This design was run with modified .lib files in place of the original ASAP7 PDK's. Gate delays, capacitances and power were changed (see the excerpt below), so these are not the results of the original ASAP7. The PDK's .lef, .gds and wire RC files are unchanged.

===== config.mk =====
export PLATFORM = asap7
export DESIGN_NAME = seq_mult_core
export DESIGN_NICKNAME = d
export VERILOG_FILES = /design/src/rtl/seq_mult_pkg.sv /design/src/rtl/seq_mult_dp.sv /design/src/rtl/seq_mult_core.sv
export SDC_FILE = /design/constraint.sdc
export NUM_CORES = 1
export LEC_CHECK = 0
export ABC_AREA = 1
export BUFFER_PORTS_ARGS = -buffer_cell BUFx2_ASAP7_75t_R
export CAP_MARGIN = 10
export CORE_ASPECT_RATIO = 0.5
export CORE_MARGIN = 1
export CORE_UTILIZATION = 50
export CORNER = WC
export CTS_BUF_LIST = BUFx8_ASAP7_75t_R
export DETAILED_ROUTE_END_ITERATION = 6
export GPL_TIMING_DRIVEN = 0
export PLACE_DENSITY = 0.81
export SLEW_MARGIN = 20
export SYNTH_ARGS = -nofsm -noshare
export SYNTH_HDL_FRONTEND = slang
export SYNTH_SLANG_ARGS = --single-unit
export WC_NLDM_LIB_FILES = /design/modified/asap7sc7p5t_AO_RVT_SS_nldm_211120.lib /design/modified/asap7sc7p5t_INVBUF_RVT_SS_nldm_220122.lib /design/modified/asap7sc7p5t_OA_RVT_SS_nldm_211120.lib /design/modified/asap7sc7p5t_SIMPLE_RVT_SS_nldm_211120.lib /design/modified/asap7sc7p5t_SEQ_RVT_SS_nldm_220123.lib

===== constraint.sdc =====
# times in ps, capacitances in fF
create_clock -name clk -period 1970 [get_ports clk]
set_input_delay 394 -clock clk [delete_from_list [all_inputs] [get_ports clk]]
set_output_delay 394 -clock clk [all_outputs]
set_load 10 [all_outputs]

===== src/rtl/seq_mult_pkg.sv =====
// seq_mult_pkg: shared phase codes, FSM state type and default operand width for the sequential multiplier.
package seq_mult_pkg;

    localparam int DEFAULT_WIDTH = 8;

    // These codes are what the seven-segment decoder turns into 0/1/2/3/E.
    localparam logic [2:0] PH_IDLE = 3'b000;
    localparam logic [2:0] PH_LOAD = 3'b001;
    localparam logic [2:0] PH_BUSY = 3'b010;
    localparam logic [2:0] PH_DONE = 3'b011;
    localparam logic [2:0] PH_ERR  = 3'b100;

    typedef enum logic [2:0] {
        ST_IDLE = PH_IDLE,
        ST_LOAD = PH_LOAD,
        ST_BUSY = PH_BUSY,
        ST_DONE = PH_DONE
    } state_t;

endpackage


===== src/rtl/seq_mult_dp.sv =====
// seq_mult_dp: shift-and-add datapath (mcand/mplier/acc/cnt); optional SEQ_MULT_EARLY_TERM_EN ends once no multiplier bits remain.
module seq_mult_dp #(
    parameter int WIDTH = 8
) (
    input  logic               clk,
    input  logic               rst_n,
    input  logic               load,
    input  logic               clr,
    input  logic               step,
    input  logic [WIDTH-1:0]   a,
    input  logic [WIDTH-1:0]   b,
    output logic [2*WIDTH-1:0] acc_sum,
    output logic               last
);

    localparam int CW = $clog2(WIDTH);

    logic [2*WIDTH-1:0] mcand_q, mcand_d;
    logic [2*WIDTH-1:0] acc_q, acc_d;
    logic [WIDTH-1:0]   mplier_q, mplier_d;
    logic [CW-1:0]      cnt_q, cnt_d;

    // Next-state of the datapath: operands on load, clear on clr, one shift-and-add per step.
    always_comb begin
        acc_sum  = acc_q + (mplier_q[0] ? mcand_q : '0);
        mcand_d  = load ? {{WIDTH{1'b0}}, a} : step ? mcand_q << 1 : mcand_q;
        mplier_d = load ? b : step ? mplier_q >> 1 : mplier_q;
        acc_d    = clr ? '0 : step ? acc_sum : acc_q;
        cnt_d    = clr ? '0 : step ? cnt_q + 1'b1 : cnt_q;
`ifdef SEQ_MULT_EARLY_TERM_EN
        last     = (cnt_q == CW'(WIDTH - 1)) || (mplier_q[WIDTH-1:1] == '0);
`else
        last     = cnt_q == CW'(WIDTH - 1);
`endif
    end

    // Datapath registers, cleared by the asynchronous reset.
    always_ff @(posedge clk or negedge rst_n) begin
        if (!rst_n) begin
            mcand_q  <= '0;
            mplier_q <= '0;
            acc_q    <= '0;
            cnt_q    <= '0;
        end else begin
            mcand_q  <= mcand_d;
            mplier_q <= mplier_d;
            acc_q    <= acc_d;
            cnt_q    <= cnt_d;
        end
    end

endmodule


===== src/rtl/seq_mult_core.sv =====
// seq_mult_core: iterative unsigned multiplier with start/ready handshake and display phase code; SEQ_MULT_EARLY_TERM_EN enables early exit.
module seq_mult_core
    import seq_mult_pkg::*;
#(
    parameter int WIDTH = DEFAULT_WIDTH
) (
    input  logic               clk,
    input  logic               rst_n,
    input  logic               start,
    input  logic [WIDTH-1:0]   a,
    input  logic [WIDTH-1:0]   b,
    output logic               ready,
    output logic               done,
    output logic [2*WIDTH-1:0] product,
    output logic               err,
    output logic [2:0]         phase
);

    state_t             state_q, state_d;
    logic               err_q, err_d;
    logic               done_q, done_d;
    logic [2*WIDTH-1:0] product_q, product_d;
    logic               load, clr, step, last;
    logic [2*WIDTH-1:0] acc_sum;

    seq_mult_dp #(.WIDTH(WIDTH)) u_dp (
        .clk     (clk),
        .rst_n   (rst_n),
        .load    (load),
        .clr     (clr),
        .step    (step),
        .a       (a),
        .b       (b),
        .acc_sum (acc_sum),
        .last    (last)
    );

    // Next-state, datapath strobes, sticky error and result capture.
    always_comb begin
        state_d   = state_q;
        err_d     = err_q;
        done_d    = 1'b0;
        product_d = product_q;
        load      = 1'b0;
        clr       = 1'b0;
        step      = 1'b0;
        case (state_q)
            ST_IDLE, ST_DONE: begin
                if (start) begin
                    load    = 1'b1;
                    err_d   = 1'b0;
                    state_d = ST_LOAD;
                end
            end
            ST_LOAD: begin
                clr     = 1'b1;
                err_d   = err_q | start;
                state_d = ST_BUSY;
            end
            ST_BUSY: begin
                step  = 1'b1;
                err_d = err_q | start;
                if (last) begin
                    state_d   = ST_DONE;
                    done_d    = 1'b1;
                    product_d = acc_sum;
                end
            end
            default: state_d = ST_IDLE;
        endcase
    end

    // Control and result registers; reset aborts any operation in flight.
    always_ff @(posedge clk or negedge rst_n) begin
        if (!rst_n) begin
            state_q   <= ST_IDLE;
            err_q     <= 1'b0;
            done_q    <= 1'b0;
            product_q <= '0;
        end else begin
            state_q   <= state_d;
            err_q     <= err_d;
            done_q    <= done_d;
            product_q <= product_d;
        end
    end

    assign ready   = (state_q == ST_IDLE) || (state_q == ST_DONE);
    assign done    = done_q;
    assign product = product_q;
    assign err     = err_q;
    assign phase   = err_q ? PH_ERR : state_q;

endmodule


===== asap7_excerpts/config.mk =====
# From asap7/config.mk (excerpt)
# The design's config.mk overrides what is set with ?=.
export DONT_USE_CELLS          = *x1p*_ASAP7* *xp*_ASAP7*
export DONT_USE_CELLS          += SDF* ICG*
export IO_PLACER_H             ?= M4
export IO_PLACER_V             ?= M5
export PLACE_DENSITY ?= 0.60
export MIN_ROUTING_LAYER       ?= M2
export MIN_CLK_ROUTING_LAYER   ?= M4
export MAX_ROUTING_LAYER       ?= M7

===== asap7_excerpts/tech.lef =====
# From asap7/lef/asap7_tech_1x_201209.lef (excerpt)
LAYER M1
  TYPE ROUTING ;
  DIRECTION VERTICAL ;
  PITCH 0.036 ;
  WIDTH 0.018 ;
END M1
LAYER M2
  TYPE ROUTING ;
  DIRECTION HORIZONTAL ;
  WIDTH 0.018 ;
  PITCH 0.045 0.036 ;
END M2
LAYER M3
  TYPE ROUTING ;
  DIRECTION VERTICAL ;
  PITCH 0.036 ;
  WIDTH 0.018 ;
END M3
LAYER M4
  TYPE ROUTING ;
  DIRECTION HORIZONTAL ;
  PITCH 0.048 ;
  WIDTH 0.024 ;
END M4
LAYER M5
  TYPE ROUTING ;
  DIRECTION VERTICAL ;
  PITCH 0.048 ;
  WIDTH 0.024 ;
END M5
LAYER M6
  TYPE ROUTING ;
  DIRECTION HORIZONTAL ;
  PITCH 0.064 ;
  WIDTH 0.032 ;
END M6
LAYER M7
  TYPE ROUTING ;
  DIRECTION VERTICAL ;
  PITCH 0.064 ;
  WIDTH 0.032 ;
  TYPE ROUTING ;
  DIRECTION VERTICAL ;
END M7
# From asap7/lef/asap7sc7p5t_28_R_1x_220121a.lef (excerpt)
SITE asap7sc7p5t
  CLASS CORE ;
  SIZE 0.054 BY 0.270 ;
END asap7sc7p5t

===== asap7_excerpts/setRC.tcl =====
# From asap7/setRC.tcl (excerpt)
# Resistance in kohm and capacitance in fF, per um of wire. Final timing uses extracted values instead.
set_layer_rc -layer M2 -resistance 4.62311E-02 -capacitance 1.84542E-01
set_layer_rc -layer M3 -resistance 3.63251E-02 -capacitance 1.53955E-01
set_layer_rc -layer M4 -resistance 2.03083E-02 -capacitance 1.89434E-01
set_layer_rc -layer M5 -resistance 1.93005E-02 -capacitance 1.71593E-01
set_layer_rc -layer M6 -resistance 1.18619E-02 -capacitance 1.76146E-01
set_layer_rc -layer M7 -resistance 1.25311E-02 -capacitance 1.47030E-01
set_wire_rc -signal -resistance 3.23151E-02 -capacitance 1.73323E-01
set_wire_rc -clock -resistance 5.13971E-02 -capacitance 1.44549E-01

===== asap7_excerpts/modified/cells.lib =====
/* Modified .lib (not the original ASAP7 values) */
/* Excerpt of the modified library that the flow read. It holds, for a selection of cell families,
   the type with the most total area after synthesis (run 1). Some cells of the worst setup path
   after synthesis (run 1) are included. Some of that path's arcs have their delay table, with only
   the index points near the path's slews and loads. The other tables are samples, cut to their
   first index points. Units and nominal conditions, the same in each file, are given once. Other
   cells, attributes and tables are omitted. */
/* /design/modified/asap7sc7p5t_AO_RVT_SS_nldm_211120.lib (modified) */
library (asap7sc7p5t_AO_RVT_SS_nldm_211120) {
  delay_model : table_lookup;
  capacitive_load_unit (1,ff);
  leakage_power_unit : "1pW";
  time_unit : "1ps";
  voltage_unit : "1V";
  nom_voltage : 0.63;
  lu_table_template (delay_template_7x7_x1) {
    variable_1 : input_net_transition;
    variable_2 : total_output_net_capacitance;
  }
  cell (AO21x1_ASAP7_75t_R) {
    area : 0.08748;
    leakage_power () {
      value : 2201.89;
    }
    pin (Y) {
      direction : output;
      function : "(A1 * A2) + (B)";
      max_capacitance : 46.08;
      timing () {
        related_pin : "A1";
        timing_sense : positive_unate;
        timing_type : combinational;
        cell_rise (delay_template_7x7_x1) {
          index_1 ("5, 10");
          index_2 ("0.72, 1.44, 2.88");
          values ( \
            "28.9459, 35.1054, 46.4535", \
            "30.4271, 36.5903, 47.9368" \
          );
        }
      }
    }
    pin (A1) {
      direction : input;
      capacitance : 0.704873;
    }
    pin (A2) {
      direction : input;
      capacitance : 0.723705;
    }
    pin (B) {
      direction : input;
      capacitance : 0.724923;
    }
  }
}
/* /design/modified/asap7sc7p5t_INVBUF_RVT_SS_nldm_220122.lib (modified) */
library (asap7sc7p5t_INVBUF_RVT_SS_nldm_211120) {
  lu_table_template (delay_template_7x7_x1) {
    variable_1 : input_net_transition;
    variable_2 : total_output_net_capacitance;
  }
  cell (BUFx2_ASAP7_75t_R) {
    area : 0.0729;
    leakage_power () {
      value : 1697.31;
    }
    pin (Y) {
      direction : output;
      function : "A";
      max_capacitance : 92.16;
    }
    pin (A) {
      direction : input;
      capacitance : 0.69897;
    }
  }
  cell (BUFx5_ASAP7_75t_R) {
    area : 0.11664;
    pin (Y) {
      direction : output;
      function : "A";
      max_capacitance : 184.32;
      timing () {
        related_pin : "A";
        timing_sense : positive_unate;
        timing_type : combinational;
        cell_rise (delay_template_7x7_x1) {
          index_1 ("40, 80, 160, 320");
          index_2 ("5.76, 11.52, 23.04, 46.08");
          values ( \
            "49.3598, 58.179, 74.4253, 106.635", \
            "62.5766, 71.5304, 87.952, 119.943", \
            "81.006, 90.3224, 106.834, 138.899", \
            "106.057, 116.096, 133.198, 165.335" \
          );
        }
      }
    }
    pin (A) {
      direction : input;
      capacitance : 0.810769;
    }
  }
  cell (INVx1_ASAP7_75t_R) {
    area : 0.04374;
    leakage_power () {
      value : 714.23;
    }
    pin (Y) {
      direction : output;
      function : "!A";
      max_capacitance : 46.08;
    }
    pin (A) {
      direction : input;
      capacitance : 0.613492;
    }
  }
  cell (INVx4_ASAP7_75t_R) {
    area : 0.08748;
    pin (Y) {
      direction : output;
      function : "!A";
      max_capacitance : 184.32;
      timing () {
        related_pin : "A";
        timing_sense : negative_unate;
        timing_type : combinational;
        cell_rise (delay_template_7x7_x1) {
          index_1 ("80, 160");
          index_2 ("2.88, 5.76, 11.52");
          values ( \
            "50.1936, 69.2119, 97.4788", \
            "65.6307, 91.5382, 131.082" \
          );
        }
      }
    }
    pin (A) {
      direction : input;
      capacitance : 2.3012;
    }
  }
}
/* /design/modified/asap7sc7p5t_OA_RVT_SS_nldm_211120.lib (modified) */
library (asap7sc7p5t_OA_RVT_SS_nldm_211120) {
  lu_table_template (delay_template_7x7_x1) {
    variable_1 : input_net_transition;
    variable_2 : total_output_net_capacitance;
  }
  cell (OAI21x1_ASAP7_75t_R) {
    area : 0.11664;
    leakage_power () {
      value : 2921.09;
    }
    pin (Y) {
      direction : output;
      function : "(!A1 * !A2) + (!B)";
      max_capacitance : 46.08;
      timing () {
        related_pin : "A1";
        timing_sense : negative_unate;
        timing_type : combinational;
        cell_rise (delay_template_7x7_x1) {
          index_1 ("5, 10");
          index_2 ("0.72, 1.44");
          values ( \
            "24.6327, 32.2549", \
            "26.9323, 34.5183" \
          );
        }
      }
    }
    pin (A1) {
      direction : input;
      capacitance : 1.51151;
    }
    pin (A2) {
      direction : input;
      capacitance : 1.28532;
    }
    pin (B) {
      direction : input;
      capacitance : 1.71631;
    }
  }
}
/* /design/modified/asap7sc7p5t_SIMPLE_RVT_SS_nldm_211120.lib (modified) */
library (asap7sc7p5t_SIMPLE_RVT_SS_nldm_211120) {
  lu_table_template (delay_template_7x7_x1) {
    variable_1 : input_net_transition;
    variable_2 : total_output_net_capacitance;
  }
  power_lut_template (power_template_7x7_x1) {
    variable_1 : input_transition_time;
    variable_2 : total_output_net_capacitance;
  }
  cell (AND2x4_ASAP7_75t_R) {
    area : 0.1458;
    pin (Y) {
      direction : output;
      function : "(A * B)";
      max_capacitance : 184.32;
      timing () {
        related_pin : "B";
        timing_sense : positive_unate;
        timing_type : combinational;
        cell_rise (delay_template_7x7_x1) {
          index_1 ("20, 40, 80");
          index_2 ("5.76, 11.52");
          values ( \
            "69.0261, 87.47", \
            "80.4034, 98.8289", \
            "96.9862, 115.74" \
          );
        }
      }
    }
    pin (A) {
      direction : input;
      capacitance : 1.20054;
    }
    pin (B) {
      direction : input;
      capacitance : 1.15274;
    }
  }
  cell (AND3x1_ASAP7_75t_R) {
    area : 0.08748;
    leakage_power () {
      value : 1839.52;
    }
    pin (Y) {
      direction : output;
      function : "(A * B * C)";
      max_capacitance : 46.08;
    }
    pin (A) {
      direction : input;
      capacitance : 0.691322;
    }
    pin (B) {
      direction : input;
      capacitance : 0.644028;
    }
    pin (C) {
      direction : input;
      capacitance : 0.643032;
    }
  }
  cell (FAx1_ASAP7_75t_R) {
    area : 0.20412;
    leakage_power () {
      value : 4627.25;
    }
    pin (CON) {
      direction : output;
      function : "(!A * !B) + (!A * !CI) + (!B * !CI)";
      max_capacitance : 46.08;
      timing () {
        related_pin : "A";
        timing_sense : negative_unate;
        timing_type : combinational;
        cell_rise (delay_template_7x7_x1) {
          index_1 ("5, 10, 20");
          index_2 ("0.72, 1.44");
          values ( \
            "37.7313, 49.802", \
            "39.9353, 52.0429", \
            "43.8285, 55.979" \
          );
        }
      }
    }
    pin (SN) {
      direction : output;
      function : "(A * B * !CI) + (A * !B * CI) + (!A * B * CI) + (!A * !B * !CI)";
      max_capacitance : 46.08;
    }
    pin (A) {
      direction : input;
      capacitance : 2.11859;
    }
    pin (B) {
      direction : input;
      capacitance : 2.31811;
    }
    pin (CI) {
      direction : input;
      capacitance : 1.75909;
    }
  }
  cell (NAND2x1_ASAP7_75t_R) {
    area : 0.08748;
    leakage_power () {
      value : 1407.46;
    }
    pin (Y) {
      direction : output;
      function : "(!A) + (!B)";
      max_capacitance : 46.08;
      timing () {
        related_pin : "A";
        timing_sense : negative_unate;
        timing_type : combinational;
        cell_rise (delay_template_7x7_x1) {
          index_1 ("5, 10");
          index_2 ("0.72, 1.44");
          values ( \
            "23.3991, 30.8186", \
            "25.9693, 33.4526" \
          );
        }
      }
    }
    pin (A) {
      direction : input;
      capacitance : 1.17462;
    }
    pin (B) {
      direction : input;
      capacitance : 1.17404;
    }
  }
  cell (NOR2x1_ASAP7_75t_R) {
    area : 0.08748;
    leakage_power () {
      value : 2028.8;
    }
    pin (Y) {
      direction : output;
      function : "(!A * !B)";
      max_capacitance : 46.08;
      internal_power () {
        related_pin : "B";
        rise_power (power_template_7x7_x1) {
          index_1 ("5, 10");
          index_2 ("0.72, 1.44, 2.88");
          values ( \
            "0.204132, 0.207103, 0.208734", \
            "0.198659, 0.202222, 0.205203" \
          );
        }
      }
    }
    pin (A) {
      direction : input;
      capacitance : 1.17526;
    }
    pin (B) {
      direction : input;
      capacitance : 1.19457;
    }
  }
  cell (NOR2x2_ASAP7_75t_R) {
    area : 0.1458;
    pin (Y) {
      direction : output;
      function : "(!A * !B)";
      max_capacitance : 92.16;
      timing () {
        related_pin : "B";
        timing_sense : negative_unate;
        timing_type : combinational;
        cell_fall (delay_template_7x7_x1) {
          index_1 ("80, 160");
          index_2 ("5.76, 11.52, 23.04");
          values ( \
            "86.1417, 117.41, 169.414", \
            "119.069, 162.303, 226.521" \
          );
        }
      }
    }
    pin (A) {
      direction : input;
      capacitance : 2.26266;
    }
    pin (B) {
      direction : input;
      capacitance : 2.40902;
    }
  }
  cell (OR2x2_ASAP7_75t_R) {
    area : 0.08748;
    leakage_power () {
      value : 2549.81;
    }
    pin (Y) {
      direction : output;
      function : "(A) + (B)";
      max_capacitance : 92.16;
      timing () {
        related_pin : "A";
        timing_sense : positive_unate;
        timing_type : combinational;
        cell_rise (delay_template_7x7_x1) {
          index_1 ("5, 10, 20");
          index_2 ("1.44, 2.88, 5.76");
          values ( \
            "35.7813, 43.0596, 56.2326", \
            "38.3643, 45.6357, 58.8501", \
            "43.2585, 50.5111, 63.6938" \
          );
        }
      }
    }
    pin (A) {
      direction : input;
      capacitance : 0.572371;
    }
    pin (B) {
      direction : input;
      capacitance : 0.589053;
    }
  }
  cell (TIEHIx1_ASAP7_75t_R) {
    area : 0.04374;
    leakage_power () {
      value : 1.07209;
    }
    pin (H) {
      direction : output;
      function : "1";
    }
  }
  cell (XOR2x2_ASAP7_75t_R) {
    area : 0.16038;
    leakage_power () {
      value : 2962.38;
    }
    pin (Y) {
      direction : output;
      function : "(A * !B) + (!A * B)";
      max_capacitance : 92.16;
      timing () {
        related_pin : "A";
        timing_sense : positive_unate;
        timing_type : combinational;
        when : "!B";
        cell_rise (delay_template_7x7_x1) {
          index_1 ("5, 10, 20");
          index_2 ("1.44, 2.88");
          values ( \
            "37.5801, 44.5261", \
            "39.2371, 46.1683", \
            "42.0916, 49.0226" \
          );
        }
      }
      internal_power () {
        related_pin : "B";
        when : "!A";
        rise_power (power_template_7x7_x1) {
          index_1 ("5, 10, 20");
          index_2 ("1.44, 2.88");
          values ( \
            "0.129926, 0.1339", \
            "0.129128, 0.132942", \
            "0.12805, 0.131712" \
          );
        }
      }
    }
    pin (A) {
      direction : input;
      capacitance : 1.19463;
    }
    pin (B) {
      direction : input;
      capacitance : 1.27063;
    }
  }
}
/* /design/modified/asap7sc7p5t_SEQ_RVT_SS_nldm_220123.lib (modified) */
library (asap7sc7p5t_SEQ_RVT_SS_nldm_220123) {
  lu_table_template (delay_template_7x7) {
    variable_1 : input_net_transition;
    variable_2 : total_output_net_capacitance;
  }
  power_lut_template (passive_power_template_7x1) {
    variable_1 : input_transition_time;
  }
  cell (DFFASRHQNx1_ASAP7_75t_R) {
    area : 0.37908;
    leakage_power () {
      value : 4645.09;
    }
    pin (QN) {
      direction : output;
      function : "IQN";
      max_capacitance : 46.08;
      timing () {
        related_pin : "CLK";
        timing_sense : non_unate;
        timing_type : rising_edge;
        cell_fall (delay_template_7x7) {
          index_1 ("5, 10");
          index_2 ("5.76, 11.52, 23.04");
          values ( \
            "205.333, 259.231, 355.176", \
            "208.372, 262.33, 358.182" \
          );
        }
      }
    }
    pin (CLK) {
      direction : input;
      capacitance : 0.468701;
      internal_power () {
        when : "(!D * !RESETN * !SETN * !QN)";
        rise_power (passive_power_template_7x1) {
          index_1 ("5, 10, 20");
          values ( \
            "0.184673, 0.183306, 0.181139" \
          );
        }
      }
    }
    pin (D) {
      direction : input;
      capacitance : 0.570036;
    }
    pin (RESETN) {
      direction : input;
      capacitance : 0.760347;
    }
    pin (SETN) {
      direction : input;
      capacitance : 1.10852;
    }
    ff (IQN,IQNN) {
      clear : "!SETN";
      clocked_on : "CLK";
      next_state : "!D";
      preset : "!RESETN";
    }
  }
}

# results with the modified .lib
Yosys cells after proc, flatten, opt, wreduce, memory -nomap -nowiden. Cells that the tools add are included.

Register bits: 64. Bits of input ports: 19. Output and inout port bits: 22.

Add/sub/neg operators: 2. Equal/unequal tests: 6. Muxes and demuxes: 21. Bitwise operators: 1. Reductions and logical operators: 10.

Operators by type and width (count): $mux 16 (5); $add 16x16->16 (1); $mux 8 (2); $mux 3 (5); $pmux 3 s3 (1); $mux 1 (7); $eq 3x2->1 const B (2); $reduce_and 2->1 (3); $reduce_bool 2->1 (3); $ne 2x2->1 const B (2); $reduce_or 2->1 (2); $add 3x1->3 const B (1); $eq 3x1->1 const B (1); $eq 3x3->1 const B (1); $logic_not 3->1 (1); $pmux 1 s2 (1); $logic_or 1x1->1 (1); $or 1x1->1 (1).

Depth between registers and ports, before layout. Gate-level depths: netlist (run 1).

Depth after elaboration: 4. Gate-level depth with buffers: 10. Gate-level depth less buffers: 9.

Hierarchy. Synthesis (run 1) repeated with hierarchy kept, for this count alone.

Cell total of the unflattened synthesis: 466. Area, all modules: 65.974 um^2.

Modules (own cells, without submodules): seq_mult_dp (times used 1, cells each 356, area an instance 48.581 um^2, sequential area each 16.300 um^2); seq_mult_core (times used 1, cells each 110, area an instance 17.394 um^2, sequential area each 7.582 um^2).

Worst setup path before layout (run 1). Ideal clock, no wire load.

Kind: reg2out. Start: register state_q[0]. End: output ready. Arrival: 703.0 ps. Setup slack: 873.0 ps. Stages on the path, launching flop included: 7. Cells stage by stage: DFFASRHQNx1 INVx4 NOR2x2 INVx3 BUFx5 AND2x4 BUFx2.

Word-level cells in the longest chain between the ends: 2.

Ends and longest elaborated chain: from (decl) (RTL line seq_mult_core.sv:19) `state_t state_q, state_d;`; from (signal assigned) (RTL line seq_mult_core.sv:81) `state_q <= state_d;`; $eq 3x2->1 or $logic_not 3->1 (tied branches) (RTL line seq_mult_core.sv:88) `assign ready = (state_q == ST_IDLE) || (state_q == ST_DONE);`; $logic_or 1x1->1 * (RTL line seq_mult_core.sv:88); to (decl) (RTL line seq_mult_core.sv:12) `output logic ready,`.

Mark *: on every way between the ends. The rest lies on a longest branch, timed or not.

Worst setup path after layout (run 1). Ends and elaborated chain as after synthesis.

Use of the excerpt's cells after synthesis (run 1).
Cells by type: DFFASRHQNx1 (count 63, area of all instances 23.882 um^2); XOR2x2 (count 30, area of all instances 4.811 um^2); NOR2x1 (count 40, area of all instances 3.499 um^2); INVx1 (count 70, area of all instances 3.062 um^2); AO21x1 (count 30, area of all instances 2.624 um^2); NAND2x1 (count 28, area of all instances 2.449 um^2); AND3x1 (count 19, area of all instances 1.662 um^2); OR2x2 (count 16, area of all instances 1.400 um^2); BUFx2 (count 15, area of all instances 1.094 um^2); OAI21x1 (count 7, area of all instances 0.816 um^2); NOR2x2 (count 5, area of all instances 0.729 um^2); AND2x4 (count 2, area of all instances 0.292 um^2); FAx1 (count 1, area of all instances 0.204 um^2); BUFx5 (count 1, area of all instances 0.117 um^2); INVx4 (count 1, area of all instances 0.087 um^2); TIEHIx1 (count 1, area of all instances 0.044 um^2); other types (22) (count 109, area of all instances 14.201 um^2); total (count 438, area of all instances 60.974 um^2).

Cell delays on the worst setup path before layout (run 1). Ideal clock, no wire load.

Kind: reg2out. Launch clock arrival: 0.0 ps.

Arc by arc: DFFASRHQNx1 (arc CLK -> QN, transitions rise -> fall, slew at the input 0.0 ps, load capacitance 6.21 fF, arc delay 206.5 ps, output arrival 206.5 ps); INVx4 (arc A -> Y, transitions fall -> rise, slew at the input 150.3 ps, load capacitance 3.58 fF, arc delay 69.9 ps, output arrival 276.4 ps); NOR2x2 (arc B -> Y, transitions rise -> fall, slew at the input 92.2 ps, load capacitance 7.99 fF, arc delay 104.0 ps, output arrival 380.4 ps); INVx3 (arc A -> Y, transitions fall -> rise, slew at the input 158.7 ps, load capacitance 1.98 fF, arc delay 63.2 ps, output arrival 443.6 ps); BUFx5 (arc A -> Y, transitions rise -> rise, slew at the input 85.4 ps, load capacitance 12.93 fF, arc delay 74.8 ps, output arrival 518.4 ps); AND2x4 (arc B -> Y, transitions rise -> rise, slew at the input 50.2 ps, load capacitance 6.65 fF, arc delay 87.5 ps, output arrival 605.9 ps); BUFx2 (arc A -> Y, transitions rise -> rise, slew at the input 63.3 ps, load capacitance 15.98 fF, arc delay 97.1 ps, output arrival 703.0 ps).

Arrival: 703.0 ps. Data required time: 1576.0 ps. Setup slack: 873.0 ps.

# results with the modified .lib
==> results.md, run 1 <==
* Status: finished, final reports clean
* Critical path startpoint category: flop
* Die height at 9.809 um
* Global route overflow at 0
* CTS clk-pin slew, worst paths at 26 ps
* CP required at 1576 ps
* Peak fanout along the critical path at 10
* Placement Rows at 28
* First-pass GRT wire length at 1869 um
* P&R area growth vs syn at 16.81%
* Post-Synthesis Cells at 438
* Reg2reg start: state_q[0]$_DFFE_PN0P_
* DR vias/cell at 6.935
* Final Hold Fails at 0
* Core Area at 117.6 um2
* Min Hold Slack at 183.5 ps
* Cell area after synthesis at 60.97 um2
* CTS Root Cell: BUFx8
* Int Pwr at 79.25 uW
* Final TNS setup at 0 ps
* Max_cap viols at 0
* Crit-path cells: INVx4, NOR2x2, INVx3, BUFx5, AND2x4, BUFx2, BUFx2
* RSZ-0062 raised after global routing: no
* Critical Path Max Stage Delay at 228 ps
* GR Layer Usage M2 at 20.31%
* Worst Tran Pin Value at 202.8 ps
* # H-tree levels at 3
* Net Switching at 94.58 uW
* Post-CTS sizing at 0
* Slew margin rel. at 36.62%
* Adder-cell share of the synthesized area at 0.3348%
* Post-layout nets at 573
* Tcrit/Tclk final at 66.14%
* Max stage delay cell, worst path: DFFASRHQNx1
* Leak Pwr at 846.9 nW
* TritonCTS Buffers at 9
* Xor and xnor area share after synthesis at 9.206%
* Asr flop ratio synth at 100.0%
* Setup WS pre-CTS at 768.9 ps
* Via count at 4258
* Post-synth top area cell: DFFASRHQNx1
* Yosys cell types at 38
* Count of final setup violators at 0
* Drt total wl at 1147 um
* Synth Register Bits at 63
* Gpl congestion at 0.6022
* Syn avg cell area at 0.1392 um2
* HPWL after DPL at 914.5 um
* Sequential-to-total area share from yosys stat at 39.17%
* Achievable frequency at 0.7675 GHz
* Die width at 17.62 um
* Cell Area, Placed at 68.79 um2
* Final worst slack at 667.0 ps
* Gate power share at 59.8%
* Crit path time final at 1303 ps
* Fill count at 610
* # hold bufs at CTS at 0
* Post-synthesis compound-gate area fraction at 22.55%
* Clk buf depth at 2
* Worst-Skew Late Latency at 88 ps
* Top-count cell post-synth: INVx1
* PwrDens at 2452 nW/um2
* Yosys top cell area share at 39.17%
* Worst setup path startpoint: state_q[0]$_DFFE_PN0P_
* Number of global-route vias before repair at 3913
* Die area at 172.8 um2
* Simple-Gate Fraction of Synth Area at 20.76%
* DRC at 0
* Synth area leaders: DFFASRHQNx1 39%, XOR2x2 7.9%, NOR2x1 5.7%
* Largest net degree at the start of global routing at 29
* Largest family of logic cells by synthesized area: compound AO/OA/AOI/OAI gates
* Crit path kind: reg -> out
* Synth Warn # at 1
* Crit path capture type: primary output
* Final total power at 174.7 uW
* First DRT Iteration DRCs at 98
* Inserted Diodes at 0
* Global routing M3 resource utilization at 15.85%
* Ys flop type: DFFASRHQNx1
* CTS tree: built
* M4 Usage GRT at 2.830%
* Register share of total power at 26.4%
* Routed Antenna Nets at 0
* Share of layout cells above drive strength 1 at 29.93%
* Hold Crit Class: reg -> reg
* Total track usage at 8.461%
* Post-CTS Setup Repair Bufs at 0
* Hold_sp: product[7]$_DFFE_PN0P_
* CTS Sinks at 63
* Switching Share at 54.15%
* CP most frequent cell: BUFx2
* IO Port Bufs at 40
* Post-synth top cells: 70 x INVx1, 63 x DFFASRHQNx1, 40 x NOR2x1
* Slew Limit Fails at 0
* Gr busiest metal: M2
* First drt pass iteration count at 4
* I/O pin total at 41
* Per-cell routed wire length at 1.868 um
* Max VDD drop at 0.6908 mV
* Critical Path AT at 909 ps
* Final Cell Area at 71.22 um2
* Clock power share at 13.9%
* Starting Density at 51.86%
* Clock Skews at 6.257 ps
[registers in the layout, summed over array words and instances (netlist names)]
register	count
product	16
u_dp.mplier_q	8
u_dp.mcand_q	16
u_dp.cnt_q	3
u_dp.acc_q	16
done	1
err	1
state_q	2
[power by group through the flow]
| stage | clock network [mW] | logic (mW) | registers, mW |
|---|---|---|---|
| final | 0.0242 | 0.104 | 0.0460 |
| after CTS | 0.0244 | 0.104 | 0.0461 |
| after floorplan | 0 | 0.0909 | 0.0452 |
| after global routing | 0.0255 | 0.108 | 0.0469 |
| after detailed placement | 0 | 0.104 | 0.0465 |
| after global placement | 0 | 0.102 | 0.0464 |
[path summary, 6_finish.rpt]
path / end / slack, ps / depth (start not counted)
worst max-delay path: ready / 667 / 7
worst min-delay path: product[7]$_DFFE_PN0P_ / 184 / 2
worst max register to register: u_dp.acc_q[14]$_DFFE_PN0P_ / 1053 / 8
worst min register to register: product[7]$_DFFE_PN0P_ / 184 / 2
max in group asynchronous: product[14]$_DFFE_PN0P_ / 1540 / 3
min in group asynchronous: u_dp.mplier_q[7]$_DFFE_PN0P_ / 284 / 1
[per-stage QoR]
stage / instances / utilization, %
2_1_floorplan: 500 / -
3_3_place_gp: 596 / 58.04
3_5_place_dp: 598 / 58.51
4_1_cts: 614 / 60.58
5_1_grt: 614 / 60.58
6_report: 614 / 60.58
[layer usage]
layer / routed length, um / share of wire (%)
M4: 130 / 11
M5: 32 / 2.8
M6: 0 / 0
M3: 542 / 47
M7: 0 / 0
M2: 441 / 38
[area by class of cell]
type	count	area (um2)	share of cell area (%)
sequential	63	23.88	33.53
clock buffer	12	2.100	2.948
tie	63	2.756	3.869
timing repair buffer	42	3.470	4.872
inverter	74	3.383	4.749
tap	56	1.633	2.293
clock inverter	4	0.3353	0.4708
multi-input combinational	282	32.22	45.24
buffer	18	1.443	2.027
[cells in the final DEF (no fill, tap or decap), drive strengths merged]
master     instances
INV               78
BUF               72
DFFASRHQN         63
TIEHI             63
NOR2              45
XOR2              30
AO21              30
NAND2             29
AOI21             22
AND3              20
OR2               17
AO221             14
OR3               14
AO32              11
AND2              10
AO31               8
OAI21              7
OA21               6
XNOR2              5
AO22               5
OAI22              3
AO211              3
NAND3              1
AOI22              1
FA                 1
[cells by family after synthesis]
logic type      after synthesis
compound gates              110
xor+xnor                     35
fa+ha+maj                     1
buf+inv                      92
flops                        63
other cells                   1
simple gates                136
[worst max-delay path, delay by kind of cell (launching register included)]
family,cells,cell delay [ps]
buffers and inverters,5,377
flip-flops,1,228
AND/OR/NAND/NOR,2,209
(Power assumes the default switching activity.)
==> inputs of run 2 (changes only) <==
Settings changed: ABC_AREA 1 to 0, PLACE_DENSITY 0.81 to 0.8.
Clock period 1970 ps to 1210 ps, I/O delays scaled along.
# results with the modified .lib
==> results.md, run 2 <==
* Wire length on M2 at 485 um
* Final Hold Fails at 0
* Register share of total power at 23.5%
* Multi-input logic area at 34.00 um2
* Crit path kind: reg -> reg
* Net Switching at 196.7 uW
* CTS clk-pin slew, worst paths at 25 ps
* CTS Sinks at 63
* R2R cell count at 17
* CTS tree: built
* Die height at 9.999 um
* Synth Register Bits at 63
* Clk buf depth at 2
* PwrDens at 4800 nW/um2
* Tcrit/Tclk final at 96.56%
* Yosys cell types at 38
* Synth Warn # at 1
* Total track usage at 8.748%
* Fill count at 670
* Share of layout cells above drive strength 1 at 36.59%
* Worst-Skew Late Latency at 87 ps
* Slew margin rel. at 32.17%
* Ys flop type: DFFASRHQNx1
* Max VDD drop at 1.232 mV
* First DRT Iteration DRCs at 147
* Count of final setup violators at 0
* CTS Root Cell: BUFx8
* CP required at 1249 ps
* Die width at 18.00 um
* Max_cap viols at 0
* # H-tree levels at 3
* Int Pwr at 162.8 uW
* Crit path time final at 1168 ps
* Number of global-route vias before repair at 4244
* Core Area at 124.7 um2
* Per-cell routed wire length at 1.897 um
* DR vias/cell at 7.101
* Global route overflow at 0
* Drt total wl at 1235 um
* Status: finished, final reports clean
* Placed cells at 629
* IO Port Bufs at 40
* Post-Synthesis Cells at 464
* Layout Cells excl Fill at 651
* Sequential-to-total area share from yosys stat at 37.32%
* Commonest non-fill, non-tap cell in the layout: BUFx2
* Worst Tran Pin Value at 217.1 ps
* Peak fanout along the critical path at 19
* M3 wire length at 591 um
* RSZ-0062 raised after global routing: no
* Post-synth top cells: 63 x DFFASRHQNx1, 59 x INVx1, 43 x AO21x1
* TritonCTS Buffers at 9
* Yosys top cell area share at 37.32%
* # hold bufs at CTS at 0
* HPWL after DPL at 923.7 um
* Asr flop ratio synth at 100.0%
* Leak Pwr at 938.2 nW
* First-pass GRT wire length at 2015 um
* Post-layout nets at 608
* Placement Rows at 29
* Die area at 180.0 um2
* P&R area growth vs syn at 17.36%
* Via count at 4623
* Sequential Area at 23.88 um2
* Post-synth top area cell: DFFASRHQNx1
* M4 routed WL at 117 um
* Most frequent cells in the layout: 73 x BUFx2, 63 x DFFASRHQNx1, 63 x TIEHIx1
* Clock Skews at 5.068 ps
* Largest net degree at the start of global routing at 29
* Switching Share at 54.57%
* Gate power share at 66.0%
* Critical path startpoint category: flop
* Starting Density at 51.30%
* Critical Path AT at 1208 ps
* Synth area leaders: DFFASRHQNx1 37%, XNOR2x2 6.0%, AO21x1 5.9%
* Slew Limit Fails at 0
* DRC at 0
* Top-count cell post-synth: DFFASRHQNx1
* Clock power share at 10.6%
* Gpl congestion at 0.5659
* Final total power at 360.5 uW
* Inserted Diodes at 0
* Hold Crit Class: in -> async
* Routed Antenna Nets at 0
* Achievable frequency at 0.8559 GHz
* Cell area after synthesis at 63.99 um2
* Crit path capture type: flop
* First drt pass iteration count at 4
* Syn avg cell area at 0.1379 um2
* I/O pin total at 41
[run 2: cell types whose count changed in the layout (fill, tap and decap cells not counted), moves of 15 or more]
cell / change
AOI21x1: -15
BUFx2: +19
NAND2x1: -18
XNOR2x2: +19
XOR2x2: -18
[run 2: kinds of logic (layout without fill, tap and decap cells)]
family	count (synthesis)	count (layout)	synth area share, %
XOR/XNOR	37	37	9.296
flip-flops	63	63	37.32
AO/OA/AOI/OAI	129	129	24.15
AND/OR/NAND/NOR	127	127	17.93
buffers and inverters	99	166	9.478
other	1	63	0.06835
adder cells (fa/ha/maj)	8	8	1.754
[run 2: final cells by class]
cell class	count	area share, %
Inverter	60	3.572
Sequential cell	63	31.80
Clock buffer	11	2.563
Timing Repair Buffer	52	5.669
Multi-Input combinational cell	301	45.27
Tie cell	63	3.669
Buffer	38	4.698
Clock inverter	5	0.5048
Tap cell	58	2.252
[run 2: path summary, 6_finish.rpt]
check / start / slack (ps) / endpoint
max: u_dp.mplier_q[0]$_DFFE_PN0P_ / 42 / product[8]$_DFFE_PN0P_
min: rst_n / 135 / u_dp.mcand_q[12]$_DFFE_PN0P_
max reg2reg: u_dp.mplier_q[0]$_DFFE_PN0P_ / 42 / product[8]$_DFFE_PN0P_
min reg2reg: err$_DFFE_PN0P_ / 166 / err$_DFFE_PN0P_
max in group asynchronous: rst_n / 982 / u_dp.cnt_q[2]$_DFFE_PN0P_
min in group clk: err$_DFFE_PN0P_ / 166 / err$_DFFE_PN0P_
[run 2: routing by layer]
layer	share of wire, %	global-route usage [%]	vias to the layer above
M2	39	20.93	2566
M6	0	0	0
M4	9.5	2.267	43
M3	48	16.97	285
M5	3.2	2.479	0
M7	0	0	-
M1	-	-	1729
[run 2: repair_timing]
action | CTS | global route
pin swaps | 6 | 5
setup endpoints to repair | 8 | 7
resized for setup | 1 | 0
setup buffers | 6 | 1
[run 2: power by group through the flow]
stage / Clock (mW) / Sequential [mW] / Combinational (mW)
after CTS: 0.0382 / 0.0846 / 0.238
after global placement: 0 / 0.0851 / 0.232
after global routing: 0.0398 / 0.0861 / 0.247
final: 0.0380 / 0.0846 / 0.238
after floorplan: 0 / 0.0832 / 0.206
after detailed placement: 0 / 0.0854 / 0.236
[run 2: through the flow]
step	setup TNS, ps	setup slack [ps]	util (%)	hold slack (ps)	instance area (um2)
floorplan	0	7.009	-	156.8	66.85
global placement	-196.6	-58.77	57.29	165.0	71.46
detailed placement	-242.4	-66.58	57.92	165.3	72.24
CTS	0	0.8095	60.25	135.2	75.15
global route	0	8.540	60.21	132.8	75.10
finish	0	41.62	60.21	135.0	75.10
[run 2: worst max-delay path, stage by stage (launching register included)]
cell and delay, ps:
DFFASRHQNx1 162, BUFx12 63, BUFx12f 39, BUFx12f 40, BUFx6f 41, OR3x1 85
FAx1 66, INVx2 58, BUFx3 52, OA31x2 74, AO32x2 82, NAND3x2 57
OAI21x1 61, BUFx3 49, OAI21x1 24, XNOR2x2 83, NOR2x1 37, AO21x1 40
==> inputs of run 3 (changes only) <==
Clock period 1210 ps to 1405 ps, I/O delays scaled along.
# results with the modified .lib
==> results.md, run 3 (synthesis gave the netlist of run 2 again) <==
* Status: finished, final reports clean
* Tcrit/Tclk final at 96.14%
* Max VDD drop at 1.229 mV
* Max_cap viols at 0
* Cell Area, Placed at 72.10 um2
* CTS tree: built
* DRC at 0
* PwrDens at 4143 nW/um2
* Largest net degree at the start of global routing at 28
* Setup WS pre-CTS at 37.11 ps
* Worst Tran Pin Value at 216.9 ps
* First DRT Iteration DRCs at 163
* Gate power share at 66.0%
* Commonest non-fill, non-tap cell in the layout: BUFx2
* Crit-path cells: BUFx12f, BUFx12f, BUFx3, BUFx3, BUFx2, OR3x1, FAx1, INVx2, OR3x1, AO32x2, NAND3x2, OAI21x1, AOI21x1, XOR2x2, XNOR2x1, OA21x2
* Final TNS setup at 0 ps
* First-pass GRT wire length at 2005 um
* Final Cell Area at 74.30 um2
* Leak Pwr at 920.3 nW
* Register share of total power at 23.8%
* Crit path time final at 1351 ps
* Max stage delay cell, worst path: DFFASRHQNx1
* # H-tree levels at 3
* Critical Path Max Stage Delay at 186 ps
* HPWL after DPL at 940.7 um
* CTS Root Cell: BUFx8
* Final worst slack at 54.24 ps
* CTS Sinks at 63
* Total track usage at 8.655%
* Slew margin rel. at 32.21%
* IO Port Bufs at 40
* First drt pass iteration count at 4
* TritonCTS Buffers at 9
* Hold Crit Class: reg -> reg
* Critical path startpoint category: flop
* Die area at 180.0 um2
* I/O pin total at 41
* Inserted Diodes at 0
* Most frequent cells in the layout: 70 x BUFx2, 63 x DFFASRHQNx1, 63 x TIEHIx1
* Die width at 18.00 um
* Peak fanout along the critical path at 10
* Clock power share at 10.2%
* Worst-Skew Late Latency at 88 ps
* P&R area growth vs syn at 16.11%
* Count of final setup violators at 0
* # hold bufs at CTS at 0
* Slew Limit Fails at 0
* Via count at 4617
* Switching Share at 54.90%
* Core Area at 124.7 um2
* Net Switching at 169.0 uW
* Die height at 9.999 um
* Starting Density at 51.30%
* Final Hold Fails at 0
* CP required at 1442 ps
* Clock Skews at 6.233 ps
* Drt total wl at 1235 um
* CP delay by family, top: buffers and inverters
* Global route overflow at 0
* Share of layout cells above drive strength 1 at 35.78%
* CTS clk-pin slew, worst paths at 24 ps
* Critical Path AT at 1388 ps
* DR vias/cell at 7.158
* Per-cell routed wire length at 1.915 um
* Crit path kind: reg -> reg
* Number of global-route vias before repair at 4183
* Post-layout nets at 602
* RSZ-0062 raised after global routing: no
* Clk buf depth at 2
* Placement Rows at 29
* Crit path capture type: flop
* Int Pwr at 137.9 uW
* Buf/Inv on CP at 6
* Routed Antenna Nets at 0
* Gpl congestion at 0.5666
* Achievable frequency at 0.7403 GHz
==> run 3: cell types whose count changed in the layout (fill, tap and decap cells not counted), sizes merged <==
cell,before,now
INV,65,66
BUF,101,94
==> run 3: repair_timing <==
| item | 4_1_cts | 5_1_grt |
|---|---|---|
| hold endpoints to repair | 0 | 0 |
| endpoints found under the setup margin | 0 | 1 |
| setup buffers | 0 | 0 |
| gates resized for setup | 0 | 1 |
==> run 3: cell type report <==
cell class | count | area (um2)
fillers | 660 | 50.43
multi-input cells | 301 | 34.00
flip-flops and latches | 63 | 23.88
repair buffers | 45 | 3.703
plain buffers | 39 | 3.397
tie cells | 63 | 2.756
inverters | 60 | 2.683
clock buffers | 10 | 1.750
well taps | 58 | 1.691
clock inverters | 6 | 0.4374
==> run 3: stage by stage <==
step,util (%),cells,hold WS (ps),total power [mW]
floorplan,-,526,156.8,0.2488
global placement,57.17,624,165.5,0.2726
detailed placement,57.80,629,164.9,0.2762
CTS,59.56,645,165.1,0.3077
global route,59.57,645,172.5,0.3186
finish,59.57,645,163.2,0.3078
==> run 3: worst paths after layout <==
path	slack (ps)	cells after the start	start	to
max	54	16	u_dp.mplier_q[0]$_DFFE_PN0P_	product[10]$_DFFE_PN0P_
min	163	1	err$_DFFE_PN0P_	err$_DFFE_PN0P_
max reg2reg	54	16	u_dp.mplier_q[0]$_DFFE_PN0P_	product[10]$_DFFE_PN0P_
min reg2reg	163	1	err$_DFFE_PN0P_	err$_DFFE_PN0P_
max in group asynchronous	1131	2	rst_n	product[3]$_DFFE_PN0P_
min in group asynchronous	176	1	rst_n	u_dp.mcand_q[14]$_DFFE_PN0P_
==> run 3: worst register-to-register path: stages (launching register included) <==
cell,delay (ps)
DFFASRHQNx1,186
BUFx12f,59
BUFx12f,38
BUFx3,57
BUFx3,66
BUFx2,76
OR3x1,101
FAx1,72
INVx2,92
OR3x1,101
AO32x2,88
NAND3x2,51
OAI21x1,70
AOI21x1,65
XOR2x2,75
XNOR2x1,47
OA21x2,59
==> run 3: per-layer routing <==
layer / vias up / track usage (%) / routed length (um)
M7: - / 0 / 0
M6: 0 / 0 / 0
M5: 2 / 2.175 / 35
M4: 37 / 2.333 / 124
M3: 312 / 16.68 / 584
M2: 2549 / 21.01 / 490
M1: 1717 / - / -
==> run 3: power groups by stage <==
stage          sequential [mW]  clock [mW]  combinational [mW]
4_1_cts                 0.0732      0.0317               0.203
5_1_grt                 0.0745      0.0329               0.211
3_5_place_dp            0.0739           0               0.202
2_1_floorplan           0.0718           0               0.177
6_report                0.0732      0.0314               0.203
3_3_place_gp            0.0736           0               0.199
